===== src/rtl/calc_pkg.sv =====
// rtl/calc_pkg.sv - shared opcodes, digit codes, FSM encodings and BCD helper for calc_sequencer
package calc_pkg;

    localparam logic [1:0] OP_ADD = 2'd0;
    localparam logic [1:0] OP_SUB = 2'd1;
    localparam logic [1:0] OP_MUL = 2'd2;

    localparam logic [3:0] DIG_MINUS = 4'd10;
    localparam logic [3:0] DIG_BLANK = 4'd11;

    localparam logic [2:0] ST_IDLE  = 3'd0;
    localparam logic [2:0] ST_LATCH = 3'd1;
    localparam logic [2:0] ST_EXEC  = 3'd2;
    localparam logic [2:0] ST_CONV  = 3'd3;
    localparam logic [2:0] ST_DONE  = 3'd4;

    // Double-dabble correction: a digit of 5 or more would overflow after the shift.
    function automatic logic [3:0] dd_adjust(input logic [3:0] d);
        return (d >= 4'd5) ? d + 4'd3 : d;
    endfunction

endpackage


===== src/rtl/key_debounce.sv =====
// rtl/key_debounce.sv - synchronise and debounce one active-low key, emit a one-cycle press pulse
module key_debounce #(
    parameter int DEB_CYCLES = 50000
) (
    input  logic clk_i,
    input  logic rst_ni,
    input  logic key_ni,
    output logic level_o,
    output logic press_o
);
    localparam int CW = $clog2(DEB_CYCLES + 1);

    logic          sync1_q, sync2_q;
    logic          level_q, level_d;
    logic          press_q, press_d;
    logic [CW-1:0] cnt_q, cnt_d;

    // Count consecutive cycles the synchronised key disagrees with the debounced level.
    always_comb begin
        level_d = level_q;
        press_d = 1'b0;
        cnt_d   = '0;
        if (sync2_q != level_q) begin
            if (cnt_q == CW'(DEB_CYCLES - 1)) begin
                level_d = sync2_q;
                press_d = ~sync2_q;
            end else begin
                cnt_d = cnt_q + CW'(1);
            end
        end
    end

    // Synchroniser and debounce state; keys read as released out of reset.
    always_ff @(posedge clk_i or negedge rst_ni) begin
        if (!rst_ni) begin
            sync1_q <= 1'b1;
            sync2_q <= 1'b1;
            level_q <= 1'b1;
            press_q <= 1'b0;
            cnt_q   <= '0;
        end else begin
            sync1_q <= key_ni;
            sync2_q <= sync1_q;
            level_q <= level_d;
            press_q <= press_d;
            cnt_q   <= cnt_d;
        end
    end

    assign level_o = level_q;
    assign press_o = press_q;

endmodule


===== src/rtl/calc_sequencer.sv =====
// rtl/calc_sequencer.sv - key-driven add/sub/multiply sequencer with BCD digit output; CALC_LZB_EN enables leading-zero blanking
module calc_sequencer
    import calc_pkg::*;
#(
    parameter int W          = 5,
    parameter int DEB_CYCLES = 50000
) (
    input  logic           CLOCK_50,
    input  logic           RESET_N,
    input  logic [2*W-1:0] SW,
    input  logic [2:0]     KEY,
    output logic [2*W-1:0] LEDR,
    output logic           NEG,
    output logic           BUSY,
    output logic [3:0]     DIG3,
    output logic [3:0]     DIG2,
    output logic [3:0]     DIG1,
    output logic [3:0]     DIG0
);
    localparam int RW   = 2 * W;
    localparam int CNTW = $clog2(RW + 1);
`ifdef CALC_LZB_EN
    localparam logic [3:0] DIG_RST_HI = DIG_BLANK;
`else
    localparam logic [3:0] DIG_RST_HI = 4'd0;
`endif

    logic [2:0] level, press, press_ev;
    logic       ev_valid;
    logic [1:0] ev_op;

    logic [2:0]      state_q, state_d;
    logic [1:0]      op_q, op_d;
    logic [W-1:0]    a_q, a_d, b_q, b_d, mplier_q, mplier_d;
    logic [RW-1:0]   acc_q, acc_d, mcand_q, mcand_d, acc_sum;
    logic [RW-1:0]   res_q, res_d, sh_q, sh_d, conv_val;
    logic [CNTW-1:0] cnt_q, cnt_d;
    logic [15:0]     bcd_q, bcd_d, bcd_adj, bcd_next;
    logic            neg_q, neg_d, conv_load;
    logic [RW-1:0]   ledr_q, ledr_d;
    logic            neg_out_q, neg_out_d;
    logic [15:0]     dig_q, dig_d;

    for (genvar k = 0; k < 3; k++) begin : g_key
        key_debounce #(.DEB_CYCLES(DEB_CYCLES)) u_deb (
            .clk_i  (CLOCK_50),
            .rst_ni (RESET_N),
            .key_ni (KEY[k]),
            .level_o(level[k]),
            .press_o(press[k])
        );
    end

    // A press is only trusted while its debounced level reads pressed.
    assign press_ev = press & ~level;
    assign ev_valid = |press_ev;
    assign ev_op    = press_ev[0] ? OP_ADD : (press_ev[1] ? OP_SUB : OP_MUL);

    assign acc_sum  = acc_q + (mplier_q[0] ? mcand_q : '0);
    assign bcd_adj  = {dd_adjust(bcd_q[15:12]), dd_adjust(bcd_q[11:8]),
                       dd_adjust(bcd_q[7:4]),   dd_adjust(bcd_q[3:0])};
    assign bcd_next = (bcd_adj << 1) | {15'd0, sh_q[RW-1]};

    // Map BCD digits to display codes; the sign always owns the top digit.
    function automatic logic [15:0] dig_codes(input logic [15:0] bcd, input logic neg);
        logic [15:0] d;
        d = bcd;
`ifdef CALC_LZB_EN
        if (bcd[15:12] == 4'd0) d[15:12] = DIG_BLANK;
        if (bcd[15:8] == 8'd0)  d[11:8]  = DIG_BLANK;
        if (bcd[15:4] == 12'd0) d[7:4]   = DIG_BLANK;
`endif
        if (neg) d[15:12] = DIG_MINUS;
        return d;
    endfunction

    // Sequencer next-state: capture, execute, convert, publish.
    always_comb begin
        state_d   = state_q;
        op_d      = op_q;
        a_d       = a_q;
        b_d       = b_q;
        acc_d     = acc_q;
        mcand_d   = mcand_q;
        mplier_d  = mplier_q;
        cnt_d     = cnt_q;
        res_d     = res_q;
        sh_d      = sh_q;
        bcd_d     = bcd_q;
        neg_d     = neg_q;
        ledr_d    = ledr_q;
        neg_out_d = neg_out_q;
        dig_d     = dig_q;
        conv_load = 1'b0;
        conv_val  = '0;
        case (state_q)
            ST_IDLE, ST_DONE: begin
                if (ev_valid) begin
                    a_d     = SW[2*W-1:W];
                    b_d     = SW[W-1:0];
                    op_d    = ev_op;
                    state_d = ST_LATCH;
                end
            end
            ST_LATCH: begin
                mcand_d  = RW'(a_q);
                mplier_d = b_q;
                acc_d    = '0;
                cnt_d    = '0;
                state_d  = ST_EXEC;
            end
            ST_EXEC: begin
                case (op_q)
                    OP_ADD: begin
                        neg_d     = 1'b0;
                        conv_val  = RW'(a_q) + RW'(b_q);
                        conv_load = 1'b1;
                    end
                    OP_SUB: begin
                        neg_d     = (a_q < b_q);
                        conv_val  = (a_q >= b_q) ? RW'(a_q) - RW'(b_q) : RW'(b_q) - RW'(a_q);
                        conv_load = 1'b1;
                    end
                    default: begin
                        neg_d    = 1'b0;
                        acc_d    = acc_sum;
                        mcand_d  = mcand_q << 1;
                        mplier_d = mplier_q >> 1;
                        cnt_d    = cnt_q + CNTW'(1);
                        if (cnt_q == CNTW'(W - 1)) begin
                            conv_val  = acc_sum;
                            conv_load = 1'b1;
                        end
                    end
                endcase
            end
            ST_CONV: begin
                sh_d  = sh_q << 1;
                bcd_d = bcd_next;
                cnt_d = cnt_q + CNTW'(1);
                if (cnt_q == CNTW'(RW - 1)) begin
                    state_d   = ST_DONE;
                    ledr_d    = res_q;
                    neg_out_d = neg_q;
                    dig_d     = dig_codes(bcd_next, neg_q);
                end
            end
            default: state_d = ST_IDLE;
        endcase
        if (conv_load) begin
            res_d   = conv_val;
            sh_d    = conv_val;
            bcd_d   = '0;
            cnt_d   = '0;
            state_d = ST_CONV;
        end
    end

    // State and datapath registers; reset aborts any operation in flight.
    always_ff @(posedge CLOCK_50 or negedge RESET_N) begin
        if (!RESET_N) begin
            state_q   <= ST_IDLE;
            op_q      <= OP_ADD;
            a_q       <= '0;
            b_q       <= '0;
            acc_q     <= '0;
            mcand_q   <= '0;
            mplier_q  <= '0;
            cnt_q     <= '0;
            res_q     <= '0;
            sh_q      <= '0;
            bcd_q     <= '0;
            neg_q     <= 1'b0;
            ledr_q    <= '0;
            neg_out_q <= 1'b0;
            dig_q     <= {DIG_RST_HI, DIG_RST_HI, DIG_RST_HI, 4'd0};
        end else begin
            state_q   <= state_d;
            op_q      <= op_d;
            a_q       <= a_d;
            b_q       <= b_d;
            acc_q     <= acc_d;
            mcand_q   <= mcand_d;
            mplier_q  <= mplier_d;
            cnt_q     <= cnt_d;
            res_q     <= res_d;
            sh_q      <= sh_d;
            bcd_q     <= bcd_d;
            neg_q     <= neg_d;
            ledr_q    <= ledr_d;
            neg_out_q <= neg_out_d;
            dig_q     <= dig_d;
        end
    end

    assign BUSY = (state_q == ST_LATCH) || (state_q == ST_EXEC) || (state_q == ST_CONV);
    assign LEDR = ledr_q;
    assign NEG  = neg_out_q;
    assign DIG3 = dig_q[15:12];
    assign DIG2 = dig_q[11:8];
    assign DIG1 = dig_q[7:4];
    assign DIG0 = dig_q[3:0];

endmodule

===== config.mk =====
export PLATFORM = asap7
export DESIGN_NAME = calc_sequencer
export DESIGN_NICKNAME = d
export VERILOG_FILES = /design/src/rtl/calc_pkg.sv /design/src/rtl/key_debounce.sv /design/src/rtl/calc_sequencer.sv
export SDC_FILE = /design/constraint.sdc
export NUM_CORES = 1
export LEC_CHECK = 0
export BUFFER_PORTS_ARGS = -buffer_cell BUFx2_ASAP7_75t_R
export CAP_MARGIN = 20
export CORE_MARGIN = 1
export CORE_UTILIZATION = 56
export CORNER = BC
export DETAILED_ROUTE_END_ITERATION = 16
export GPL_TIMING_DRIVEN = 0
export PLACE_DENSITY = 0.78
export SLEW_MARGIN = 20
export SYNTH_ARGS = -nofsm -noshare
export SYNTH_HDL_FRONTEND = slang
export SYNTH_SLANG_ARGS = --single-unit

===== constraint.sdc =====
# times in ps, capacitances in fF
create_clock -name CLOCK_50 -period 330 [get_ports CLOCK_50]
set_input_delay 82.5 -clock CLOCK_50 [delete_from_list [all_inputs] [get_ports CLOCK_50]]
set_output_delay 82.5 -clock CLOCK_50 [all_outputs]
set_load 2 [all_outputs]

After elaboration in Yosys (flattened, before gate mapping)

Cells that the tools add are included.

Register bits: 168
Input port bits: 15
Output and inout port bits: 28
Logic and storage cells: 135

Add/subtract/negate cells: 12
$lt $le $gt $ge: 6
Equal/unequal tests: 18
Multiplexer cells: 45
Bitwise operators: 6
Reduce and logical (&&, ||, !) cells: 18

Operators by type and width:

| cell                                                               | number |
|---|---|
| two-way mux 16 bit                                                 | 8 |
| two-way mux 10 bit                                                 | 8 |
| one-hot mux 10 bit (2 select lines)                                | 3 |
| adder 16 x 1 -> 16 bit (second input constant)                     | 3 |
| equality test 16 bit (second input constant)                       | 3 |
| two-way mux 4 bit                                                  | 6 |
| greater-or-equal comparator 4 x 3 -> 1 bit (second input constant) | 4 |
| OR 16 x 1 -> 16 bit                                                | 1 |
| AND reduction 2 bit                                                | 7 |
| adder 4 x 2 -> 4 bit (second input constant)                       | 3 |
| two-way mux 3 bit                                                  | 4 |
| one-hot mux 3 bit (4 select lines)                                 | 1 |
| one-hot mux 4 bit (3 select lines)                                 | 1 |
| subtractor 5 x 5 -> 6 bit                                          | 2 |
| adder 10 bit                                                       | 1 |
| two-way mux 1 bit                                                  | 10 |
| one-hot mux 5 bit (2 select lines)                                 | 1 |
| inequality test 3 bit (second input constant)                      | 3 |
| adder 5 x 5 -> 6 bit                                               | 1 |
| equality test 3 x 2 -> 1 bit (second input constant)               | 2 |
| greater-or-equal comparator 5 bit                                  | 1 |
| less-than comparator 5 bit                                         | 1 |
| two-way mux 5 bit                                                  | 1 |
| adder 4 x 1 -> 4 bit (second input constant)                       | 1 |
| 20 further kinds                                                   | 29 |

Longest topological paths before layout

Gate-level depths: netlist of the first run.

Depth in word-level cells: 6
Mapped depth: 13
Mapped depth without buffers: 13

By module

Synthesis of the first run repeated with hierarchy kept, for this count alone.

Cells, all modules: 936
Area, all modules: 136.527 µm²

By module, submodules not included:

| module         | times used | cells an instance | area each (µm²) | seq. area each (µm²) |
|---|---|---|---|---|
| calc_sequencer | 1          | 660               | 93.268          | 40.941 |
| key_debounce   | 3          | 92                | 14.420          | 7.582 |

Worst setup path before layout of the first run

No wires, ideal clock.

Path type: flip-flop to flip-flop
From: register b_q[1]
To: register res_q[3]
Library setup time: 14.7 ps
Arrival: 301.3 ps
Required time: 315.3 ps
Slack: 14.0 ps
Stages on the path, launching flop included: 13
Path buffers: 0
Clock period less this slack: 316.0 ps
Path through: DFFASRHQNx1 -> INVx1 -> FAx1 -> INVx1 -> MAJx2 -> AO21x1 -> FAx1 -> INVx1 -> AO21x1 -> XNOR2x2 -> AND3x1 -> AO221x1 -> OA21x2

Cells in the longest elaborated chain, start to end: 4
Elaborated cells on any way between the ends: 7
Classes of those cells: add/sub: 3; order compare: 1; mux: 3

Ends and longest elaborated chain:

| element                                                                               | RTL line              | RTL |
|---|---|---|
| from (decl)                                                                           | calc_sequencer.sv:34  | `logic [W-1:0] a_q, a_d, b_q, b_d, mplier_q, mplier_d;` |
| from (signal assigned)                                                                | calc_sequencer.sv:165 | `b_q <= '0;` |
| from (signal assigned)                                                                | calc_sequencer.sv:181 | `b_q <= b_d;` |
| subtractor 5 x 5 -> 6 bit / greater-or-equal comparator 5 bit (equally long branches) | calc_sequencer.sv:121 | `conv_val = (a_q >= b_q) ? RW'(a_q) - RW'(b_q) : RW'(b_q) - RW'(a_q);` |
| two-way mux 10 bit                                                                    | calc_sequencer.sv:121 |  |
| one-hot mux 10 bit (2 select lines) *                                                 | calc_sequencer.sv:113 | `case (op_q)` |
| two-way mux 10 bit *                                                                  | calc_sequencer.sv:96  | `case (state_q)` |
| to (signal assigned)                                                                  | calc_sequencer.sv:186 | `res_q <= res_d;` |
| to (decl)                                                                             | calc_sequencer.sv:36  | `logic [RW-1:0] res_q, res_d, sh_q, sh_d, conv_val;` |

Mark *: on every way between the ends. The rest lies on a longest branch, timed or not.
A chain may end at the register's enable or synchronous reset.

Final worst setup path of the first run

From: register b_q[0]
To: register res_q[3]

The elaborated chain is that of the path after synthesis.

==> flow_metrics.py, run 1 <==
metrics = {
    "clock_network": {
        "numCtsBuffers": 17,
        "cts-htree-levels": 4,
        "cts_resized": 0,
        "cts_max_path_buffers": 2,
        "hold_buffers": 0,
        "cts_sinks": 168,
        "cts_tree": "built",
        "clk_latency_ps": 68,
        "root_buffer": "BUFx4",
        "clkTransAtPathRegs_ps": 16,
    },
    "floorplan": {
        "die_area_um2": 306,
        "start_util": 0.565,
        "num_rows": 57,
        "ios": 43,
        "die_y_um": 17.5,
        "core-area_um2": 238,
        "die_x_um": 17.5,
    },
    "finish": {
        "num-nets-final": 1173,
        "drive_gt1_frac": 0.264,
        "fillers": 1209,
        "diodes": 0,
        "final_area_um2": 155,
        "final_cell_mix": "168 x DFFASRHQNx1, 168 x TIEHIx1, 110 x INVx1",
        "area_growth_pct": 15.1,
    },
    "timing": {
        "slew_headroom": 0.743,
        "finalSetupViolations": 0,
        "timing.fmax_mhz": 3120,
        "timing.hold.ws_ps": 12.1,
        "period_minus_slack_ps": 320,
        "fin_skew_ps": 9.34,
        "rsz0062_at_grt": "false",
        "fin_crit_sh": 0.971,
        "hold_viol": 0,
        "maxSlewViolCount": 0,
        "worst_pin_slew_ps": 82.3,
    },
    "worst_setup_path": {
        "critPathSlowestCell": "DFFASRHQNx1",
        "cp_max_fo": 4,
        "crit_path_cell_trace": "INVx1 > AND2x2 > FAx1 > INVx1 > MAJx2 > AO21x1 > FAx1 > INVx1 > AO21x1 > XNOR2x2 > AND3x1 > AO221x1 > OA21x2",
        "cpPeakStageDelay_ps": 47,
        "rrSetupSlack_ps": 10,
        "rr_worst_depth": 13,
        "r2r_start": "b_q[0]",
        "endpoint_kind": "flip-flop",
        "crit_top_cell": "INVx1",
        "critPathTopFamily": "compound AO/OA/AOI/OAI gates",
        "cp.arrival_ps": 369,
        "rr_endpoint": "res_q[3]",
        "crit_buf_inv": 3,
        "endpoint": "res_q[3]",
        "crit_start": "b_q[0]",
        "critPathRequiredTime_ps": 379,
        "cp.depth": 13,
        "worst_setup_path_start_kind": "flip-flop",
        "criticalPathCategory": "flip-flop to flip-flop",
    },
    "routing": {
        "ant_nets": 0,
        "drt-total-wl_um": 2320,
        "dr_wl_m3_um": 1200,
        "vias_per_cell": 7.09,
        "wl_m4_um": 211,
        "vias": 9040,
        "drc_errors": 0,
        "wl_m2_um": 865,
        "drt_iter0_markers": 312,
        "wl_per_cell_um": 1.82,
        "drt_first_pass_iters": 4,
    },
    "place": {
        "io_buffer_count": 42,
        "detailed_place.area_um2": 149,
        "place.gp.congestion": 0.560,
        "dp_hpwl_um": 1720,
    },
    "power": {
        "power.switching_mw": 0.348,
        "power_density_nw_per_um2": 7470,
        "p_int_mw": 0.806,
        "vdd_drop_max_v": 0.00352,
        "power_mw": 1.15,
        "clockPowerShare": 0.573,
        "swShare": 0.301,
        "power_frac_comb": 0.049,
        "p_leak_nw": 81.6,
        "p_seq_frac": 0.378,
    },
    "logic_synthesis": {
        "ys_seq_area_frac": 0.474,
        "syn_area_per_cell_um2": 0.147,
        "ys_seq_elements": 168,
        "synth_top_area_frac": 0.474,
        "synth.largest_area_cell": "DFFASRHQNx1",
        "synthTopCellsByArea": "DFFASRHQNx1 47%, NAND2x1 6.3%, AND3x1 4.8%",
        "syn-instance-count": 913,
        "ys_warn_count": 1,
        "synth_cell_type_count": 41,
        "synth_area_um2": 134,
    },
    "global_route": {
        "overflow": 0,
        "grtUsageTotal": 0.0959,
        "grt_max_degree": 53,
        "grt_pass1_wl_um": 3880,
        "grt_pass1_vias": 8191,
    },
    "hold_path": {
        "hold_path_class": "input pin to flip-flop",
    },
    "flow_run": {
        "cap_violations": 0,
    },
    "status": {
        "status": "complete, no violations",
    },
}
[cells in the mapped netlist]
cell	number
DFFASRHQNx1	168
INVx1	110
NAND2x1	97
AND3x1	74
AO21x1	57
OA21x2	50
BUFx2	41
AND2x2	31
OR3x1	26
OR2x2	25
NOR2x1	23
OA211x2	23
XNOR2x2	23
OAI21x1	20
OAI22x1	17
AOI21x1	16
AND4x1	11
XOR2x2	11
AO32x1	10
FAx1	9
OR4x1	9
AOI211x1	8
OR5x1	8
AO22x1	6
AND5x1	5
AOI22x1	4
OA22x2	4
BUFx3	3
MAJx2	3
OR3x4	3
XNOR2x1	3
AO211x2	2
AO221x1	2
NOR3x1	2
OR2x4	2
OR4x2	2
NAND3x1	1
OA221x2	1
OA31x2	1
OR3x2	1
TIEHIx1	1
[worst reg2reg max path, stage by stage (launching register included)]
cell         delay [ps]
DFFASRHQNx1          47
INVx1                15
AND2x2               22
FAx1                 20
INVx1                13
MAJx2                23
AO21x1               18
FAx1                 31
INVx1                22
AO21x1               22
XNOR2x2              21
AND3x1               17
AO221x1              19
OA21x2               18
[repair_timing]
action                                  in CTS  in global routing
setup buffers                                2                  3
hold endpoints to repair                     0                  0
endpoints found under the setup margin       4                  4
pin swaps                                    2                  1
[metal layers]
metal  vias to the layer above  share of wire  GRT usage
M4                          49          0.091     0.0200
M1                        3380              -          -
M3                         519           0.52      0.198
M7                           -              0          0
M6                           0              0          0
M2                        5092           0.37      0.232
M5                           0          0.018     0.0204
[per-stage QoR]
stage / setup slack (ps) / util / TNS (ps) / std cells
after floorplan: 14.0 / - / 0 / 1080
after global placement: -41.7 / 0.623 / -389 / 1236
after detailed placement: -14.4 / 0.627 / -48.8 / 1239
after CTS: 1.98 / 0.649 / 0 / 1272
after global routing: 2.57 / 0.650 / 0 / 1275
final: 9.57 / 0.650 / 0 / 1275
[cell families (layout without fill, tap and decap cells)]
kind of cell,Yosys count,count (layout),synth area share
AND/OR/NAND/NOR,320,320,0.217
flip-flops,168,168,0.474
buffers and inverters,154,235,0.0600
XOR/XNOR,37,37,0.0445
AO/OA/AOI/OAI,221,221,0.187
adder cells (fa/ha/maj),12,12,0.0166
other,1,168,0.000326
[layout make-up]
class / instances / area [um^2] / area share
flip-flops and latches: 168 / 63.7 / 0.412
inverters: 110 / 4.81 / 0.0311
clock buffers: 23 / 4.13 / 0.0267
clock inverters: 8 / 0.977 / 0.00632
plain buffers: 44 / 3.25 / 0.0210
tie cells: 168 / 7.35 / 0.0475
well taps: 114 / 3.32 / 0.0215
multi-input cells: 590 / 62.5 / 0.405
repair buffers: 50 / 4.51 / 0.0291
[power groups by stage]
stage / clock (mW) / combinational [mW] / sequential, mW
floorplan: 0 / 0.0310 / 0.446
global placement: 0 / 0.0509 / 0.447
detailed placement: 0 / 0.0564 / 0.447
CTS: 0.665 / 0.0564 / 0.437
global route: 0.690 / 0.0610 / 0.436
finish: 0.661 / 0.0568 / 0.436
[registers in the layout, indices dropped and copies added (netlist names), 4 cells and up]
signal             cells
a_q                    5
b_q                    5
sh_q                  10
res_q                 10
mcand_q               10
g_key.u_deb.cnt_q     48
bcd_q                 16
cnt_q                  4
LEDR                  10
acc_q                 10
mplier_q               5
dig_q                 16
[how the worst min path moves through the flow]
| stage | start | end | slack (ps) | depth (start not counted) |
|---|---|---|---|---|
| after floorplan | g_key[0].u_deb.sync1_q | g_key[0].u_deb.sync2_q | 31 | 1 |
| after CTS | KEY[1] | g_key[1].u_deb.sync1_q | 16 | 1 |
| final | KEY[1] | g_key[1].u_deb.sync1_q | 12 | 1 |
| after detailed placement | g_key[0].u_deb.sync1_q | g_key[0].u_deb.sync2_q | 31 | 1 |
| after global placement | g_key[2].u_deb.sync1_q | g_key[2].u_deb.sync2_q | 31 | 1 |
| after global routing | KEY[1] | g_key[1].u_deb.sync1_q | 11 | 1 |
Power figures use the tool's default switching activity.
==> inputs of run 2 (changes only) <==
- CORE_UTILIZATION: 56 -> 40
- PLACE_DENSITY: 0.78 -> unset
==> flow_metrics.py, run 2 (synthesis results as in run 1) <==
metrics = {
    "clock_network": {
        "cts_sinks": 168,
        "hold_buffers": 0,
        "cts_max_path_buffers": 2,
        "root_buffer": "BUFx4",
        "cts-htree-levels": 4,
        "clk_latency_ps": 66,
        "numCtsBuffers": 17,
        "cts_tree": "built",
        "clkTransAtPathRegs_ps": 17,
    },
    "worst_setup_path": {
        "rr_worst_depth": 13,
        "endpoint": "res_q[3]",
        "cp.arrival_ps": 365,
        "rrSetupSlack_ps": 13,
        "rr_endpoint": "res_q[3]",
        "crit_start": "a_q[0]",
        "r2r_start": "a_q[0]",
        "critPathRequiredTime_ps": 378,
        "cp_max_fo": 4,
        "endpoint_kind": "flip-flop",
        "worst_setup_path_start_kind": "flip-flop",
        "criticalPathCategory": "flip-flop to flip-flop",
    },
    "finish": {
        "final_cell_mix": "168 x DFFASRHQNx1, 168 x TIEHIx1, 109 x INVx1",
        "final_area_um2": 155,
        "diodes": 0,
        "drive_gt1_frac": 0.265,
        "num-nets-final": 1171,
        "largest_register": "g_key.u_deb.cnt_q",
        "instances_no_fill": 1294,
        "top_regs": "g_key.u_deb.cnt_q (48), bcd_q (16), dig_q (16)",
        "largest_reg_flops": 48,
        "area_growth_pct": 15.2,
    },
    "timing": {
        "slew_headroom": 0.623,
        "worst_pin_slew_ps": 121,
        "hold_viol": 0,
        "rsz0062_at_grt": "false",
        "finalSetupViolations": 0,
        "timing.fmax_mhz": 3160,
        "fin_crit_sh": 0.960,
        "fin_skew_ps": 5.27,
        "period_minus_slack_ps": 317,
        "maxSlewViolCount": 0,
    },
    "global_route": {
        "grtUsagem4": 0.0201,
        "overflow": 0,
        "grtUsageTotal": 0.0756,
        "grt_pass1_wl_um": 4020,
        "busiest_layer": "M2",
        "grt_max_degree": 59,
        "grtUsagem2": 0.179,
        "use_m3": 0.154,
        "grt_pass1_vias": 8218,
    },
    "power": {
        "p_leak_nw": 81.3,
        "power_density_nw_per_um2": 7600,
        "vdd_drop_max_v": 0.00451,
    },
    "place": {
        "io_buffer_count": 42,
        "dp.cells": 1258,
        "dp_hpwl_um": 1810,
        "detailed_place.area_um2": 149,
        "place.gp.congestion": 0.556,
    },
    "hold_path": {
        "hold_path_class": "input pin to flip-flop",
    },
    "routing": {
        "drt-total-wl_um": 2490,
        "wl_per_cell_um": 1.93,
        "drc_errors": 0,
        "vias_per_cell": 6.90,
        "drt_iter0_markers": 194,
        "ant_nets": 0,
        "vias": 8925,
        "drt_first_pass_iters": 4,
    },
    "floorplan": {
        "die_area_um2": 413,
        "ios": 43,
        "die_y_um": 20.3,
        "core-area_um2": 330,
        "start_util": 0.407,
        "die_x_um": 20.3,
        "num_rows": 67,
    },
    "status": {
        "status": "complete, no violations",
    },
    "flow_run": {
        "cap_violations": 0,
    },
}
==> run 2: changes by cell type in the layout (fill, tap and decap cells not counted), sizes merged <==
cell     before  now
BUF         117  115
INV         117  119
CKINVDC       1    0
==> run 2: metal layers <==
layer	vias to the layer above	wire, um
M5	0	42
M2	5178	1030
M3	332	1260
M1	3378	-
M7	-	0
M4	37	160
M6	0	0
==> run 2: timing repair <==
item	in CTS	in global routing
setup endpoints to repair	4	3
setup buffers	3	2
gates resized for setup	0	1
pin swaps	2	1
==> run 2: metrics by stage <==
| stage | worst slack [ps] | setup TNS (ps) | hold WS (ps) | utilization | total power [mW] |
|---|---|---|---|---|---|
| 3_5_place_dp | -14.3 | -47.0 | 31.1 | 0.452 | 0.503 |
| 2_1_floorplan | 14.0 | 0 | 30.8 | - | 0.477 |
| 6_report | 13.2 | 0 | 14.0 | 0.469 | 1.18 |
| 3_3_place_gp | -55.4 | -500 | 31.2 | 0.450 | 0.499 |
| 5_1_grt | 1.60 | 0 | 10.4 | 0.469 | 1.21 |
| 4_1_cts | 7.71 | 0 | 12.3 | 0.468 | 1.19 |
==> run 2: power by group <==
| group | leakage [nW] | internal, mW | switching (mW) |
|---|---|---|---|
| logic | 59.8 | 0.0147 | 0.0409 |
| clock network | 4.63 | 0.378 | 0.307 |
| registers | 16.9 | 0.430 | 0.00593 |
==> run 2: area by class of cell <==
| type | count | area [um^2] |
|---|---|---|
| Fill cell | 1749 | 175 |
| Sequential cell | 168 | 63.7 |
| Multi-Input combinational cell | 590 | 62.5 |
| Tie cell | 168 | 7.35 |
| Inverter | 110 | 4.83 |
| Clock buffer | 23 | 4.33 |
| Timing Repair Buffer | 49 | 4.18 |
| Tap cell | 134 | 3.91 |
| Buffer | 43 | 3.18 |
| Clock inverter | 9 | 0.773 |
==> run 2: critical path: stages (launching register included) <==
cell,delay (ps)
DFFASRHQNx1,53
AND2x2,24
FAx1,22
INVx1,12
MAJx2,22
AO21x1,19
FAx1,23
BUFx3,21
AND2x2,14
AO21x1,12
XNOR2x2,21
AND3x1,17
AO221x1,20
OA21x2,19
==> run 2: worst min-delay path by stage <==
| stage | startpoint | to | cells past startpoint |
|---|---|---|---|
| 6_report | KEY[2] | g_key[2].u_deb.sync1_q | 1 |
| 5_1_grt | KEY[2] | g_key[2].u_deb.sync1_q | 1 |
| 4_1_cts | KEY[2] | g_key[2].u_deb.sync1_q | 1 |
| 3_5_place_dp | g_key[1].u_deb.sync1_q | g_key[1].u_deb.sync2_q | 1 |
| 3_3_place_gp | g_key[1].u_deb.sync1_q | g_key[1].u_deb.sync2_q | 1 |
| 2_1_floorplan | g_key[0].u_deb.sync1_q | g_key[0].u_deb.sync2_q | 1 |
==> inputs of run 3 (changes only) <==
- CORE_UTILIZATION: 40 -> 42
==> flow_metrics.py, run 3 (synthesis results as in run 1) <==
metrics = {
    "clock_network": {
        "cts_resized": 0,
        "hold_buffers": 0,
        "clkTransAtPathRegs_ps": 16,
        "clk_latency_ps": 65,
        "cts_tree": "built",
        "cts_max_path_buffers": 2,
        "cts-htree-levels": 4,
        "root_buffer": "BUFx4",
        "cts_sinks": 168,
        "numCtsBuffers": 17,
    },
    "finish": {
        "drive_gt1_frac": 0.264,
        "diodes": 0,
        "num-nets-final": 1172,
        "largest_reg_flops": 48,
        "fin_util": 0.497,
        "top_regs": "g_key.u_deb.cnt_q (48), bcd_q (16), dig_q (16)",
        "largest_register": "g_key.u_deb.cnt_q",
        "area_growth_pct": 15.8,
        "instances_no_fill": 1291,
        "final_cell_mix": "168 x DFFASRHQNx1, 168 x TIEHIx1, 110 x INVx1",
    },
    "routing": {
        "drt_first_pass_iters": 4,
        "vias": 8886,
        "drt-total-wl_um": 2480,
        "vias_per_cell": 6.88,
        "drc_errors": 0,
        "drt_iter0_markers": 209,
        "ant_nets": 0,
        "wl_per_cell_um": 1.92,
    },
    "power": {
        "vdd_drop_max_v": 0.00420,
        "power_density_nw_per_um2": 7460,
        "power_mw": 1.16,
        "p_leak_nw": 81.3,
    },
    "timing": {
        "timing.fmax_mhz": 3100,
        "slew_headroom": 0.584,
        "worst_pin_slew_ps": 133,
        "fin_skew_ps": 5.03,
        "maxSlewViolCount": 0,
        "hold_viol": 0,
        "fin_crit_sh": 0.978,
        "finalSetupViolations": 0,
        "period_minus_slack_ps": 323,
    },
    "hold_path": {
        "hold_path_class": "input pin to flip-flop",
    },
    "floorplan": {
        "num_rows": 65,
        "die_area_um2": 395,
        "core-area_um2": 313,
        "ios": 43,
        "die_y_um": 19.9,
        "die_x_um": 19.9,
        "start_util": 0.430,
    },
    "place": {
        "dp_hpwl_um": 1800,
        "place.gp.congestion": 0.553,
        "dp.cells": 1254,
        "io_buffer_count": 42,
    },
    "worst_setup_path": {
        "critPathRequiredTime_ps": 379,
        "cp_max_fo": 4,
        "worst_setup_path_start_kind": "flip-flop",
        "cp.arrival_ps": 372,
        "criticalPathCategory": "flip-flop to flip-flop",
        "endpoint_kind": "flip-flop",
    },
    "status": {
        "status": "complete, no violations",
    },
    "global_route": {
        "grt_pass1_vias": 8025,
        "grtUsagem2": 0.195,
        "grt_pass1_wl_um": 4010,
        "grt_max_degree": 70,
        "use_m3": 0.157,
        "grtUsageTotal": 0.0791,
        "busiest_layer": "M2",
        "overflow": 0,
        "grtUsagem4": 0.0180,
    },
    "flow_run": {
        "cap_violations": 0,
    },
}
[run 3: per-stage QoR]
stage,setup TNS (ps),hold WS [ps],worst slack (ps),instance area (um^2)
detailed placement,-55.8,31.4,-16.1,149
CTS,0,13.8,6.90,155
floorplan,0,30.8,14.0,142
finish,0,14.8,7.10,156
global route,-1.17,10.9,-1.17,156
global placement,-508,31.3,-57.0,148
[run 3: routing by layer]
layer | vias to the layer above | wire (um)
M2 | 5139 | 1050
M6 | 0 | 1
M3 | 316 | 1240
M4 | 49 | 148
M5 | 2 | 40
M7 | - | 0
M1 | 3380 | -
[run 3: area by class of cell]
cell class	instances	area (um^2)
Inverter	110	4.81
Tie cell	168	7.35
Timing Repair Buffer	49	4.18
Buffer	44	3.25
Multi-Input combinational cell	590	62.5
Clock buffer	17	3.37
Sequential cell	168	63.7
Tap cell	130	3.79
Fill cell	1708	157
Clock inverter	15	2.58
[run 3: power by group]
group / switching (mW) / internal, mW / total, mW
clock network: 0.347 / 0.323 / 0.670
logic: 0.0408 / 0.0146 / 0.0555
registers: 0.00608 / 0.429 / 0.436
[run 3: path summary, 6_finish.rpt]
path                                             start                       end  slack [ps]  cells after the start
worst max-delay path                            b_q[1]                  res_q[3]           7                     12
worst min-delay path                            KEY[0]    g_key[0].u_deb.sync1_q          15                      1
worst max register to register                  b_q[1]                  res_q[3]           7                     12
worst min register to register  g_key[2].u_deb.sync1_q    g_key[2].u_deb.sync2_q          31                      1
max in group asynchronous                      RESET_N    g_key[2].u_deb.level_o         215                      2
min in group asynchronous                      RESET_N  g_key[1].u_deb.cnt_q[13]          18                      1
[run 3: timing repair]
action                                  in CTS  in global routing
endpoints found under the setup margin       4                  2
pin swaps                                    2                  0
setup buffers                                3                  2
hold endpoints to repair                     0                  0
[run 3: critical path, cell delays in order, from the launching register on]
cell         delay (ps)
DFFASRHQNx1          50
INVx1                25
FAx1                 28
INVx1                12
MAJx2                22
AO21x1               18
FAx1                 30
INVx1                21
AO21x1               22
XNOR2x2              21
AND3x1               17
AO221x1              20
OA21x2               18
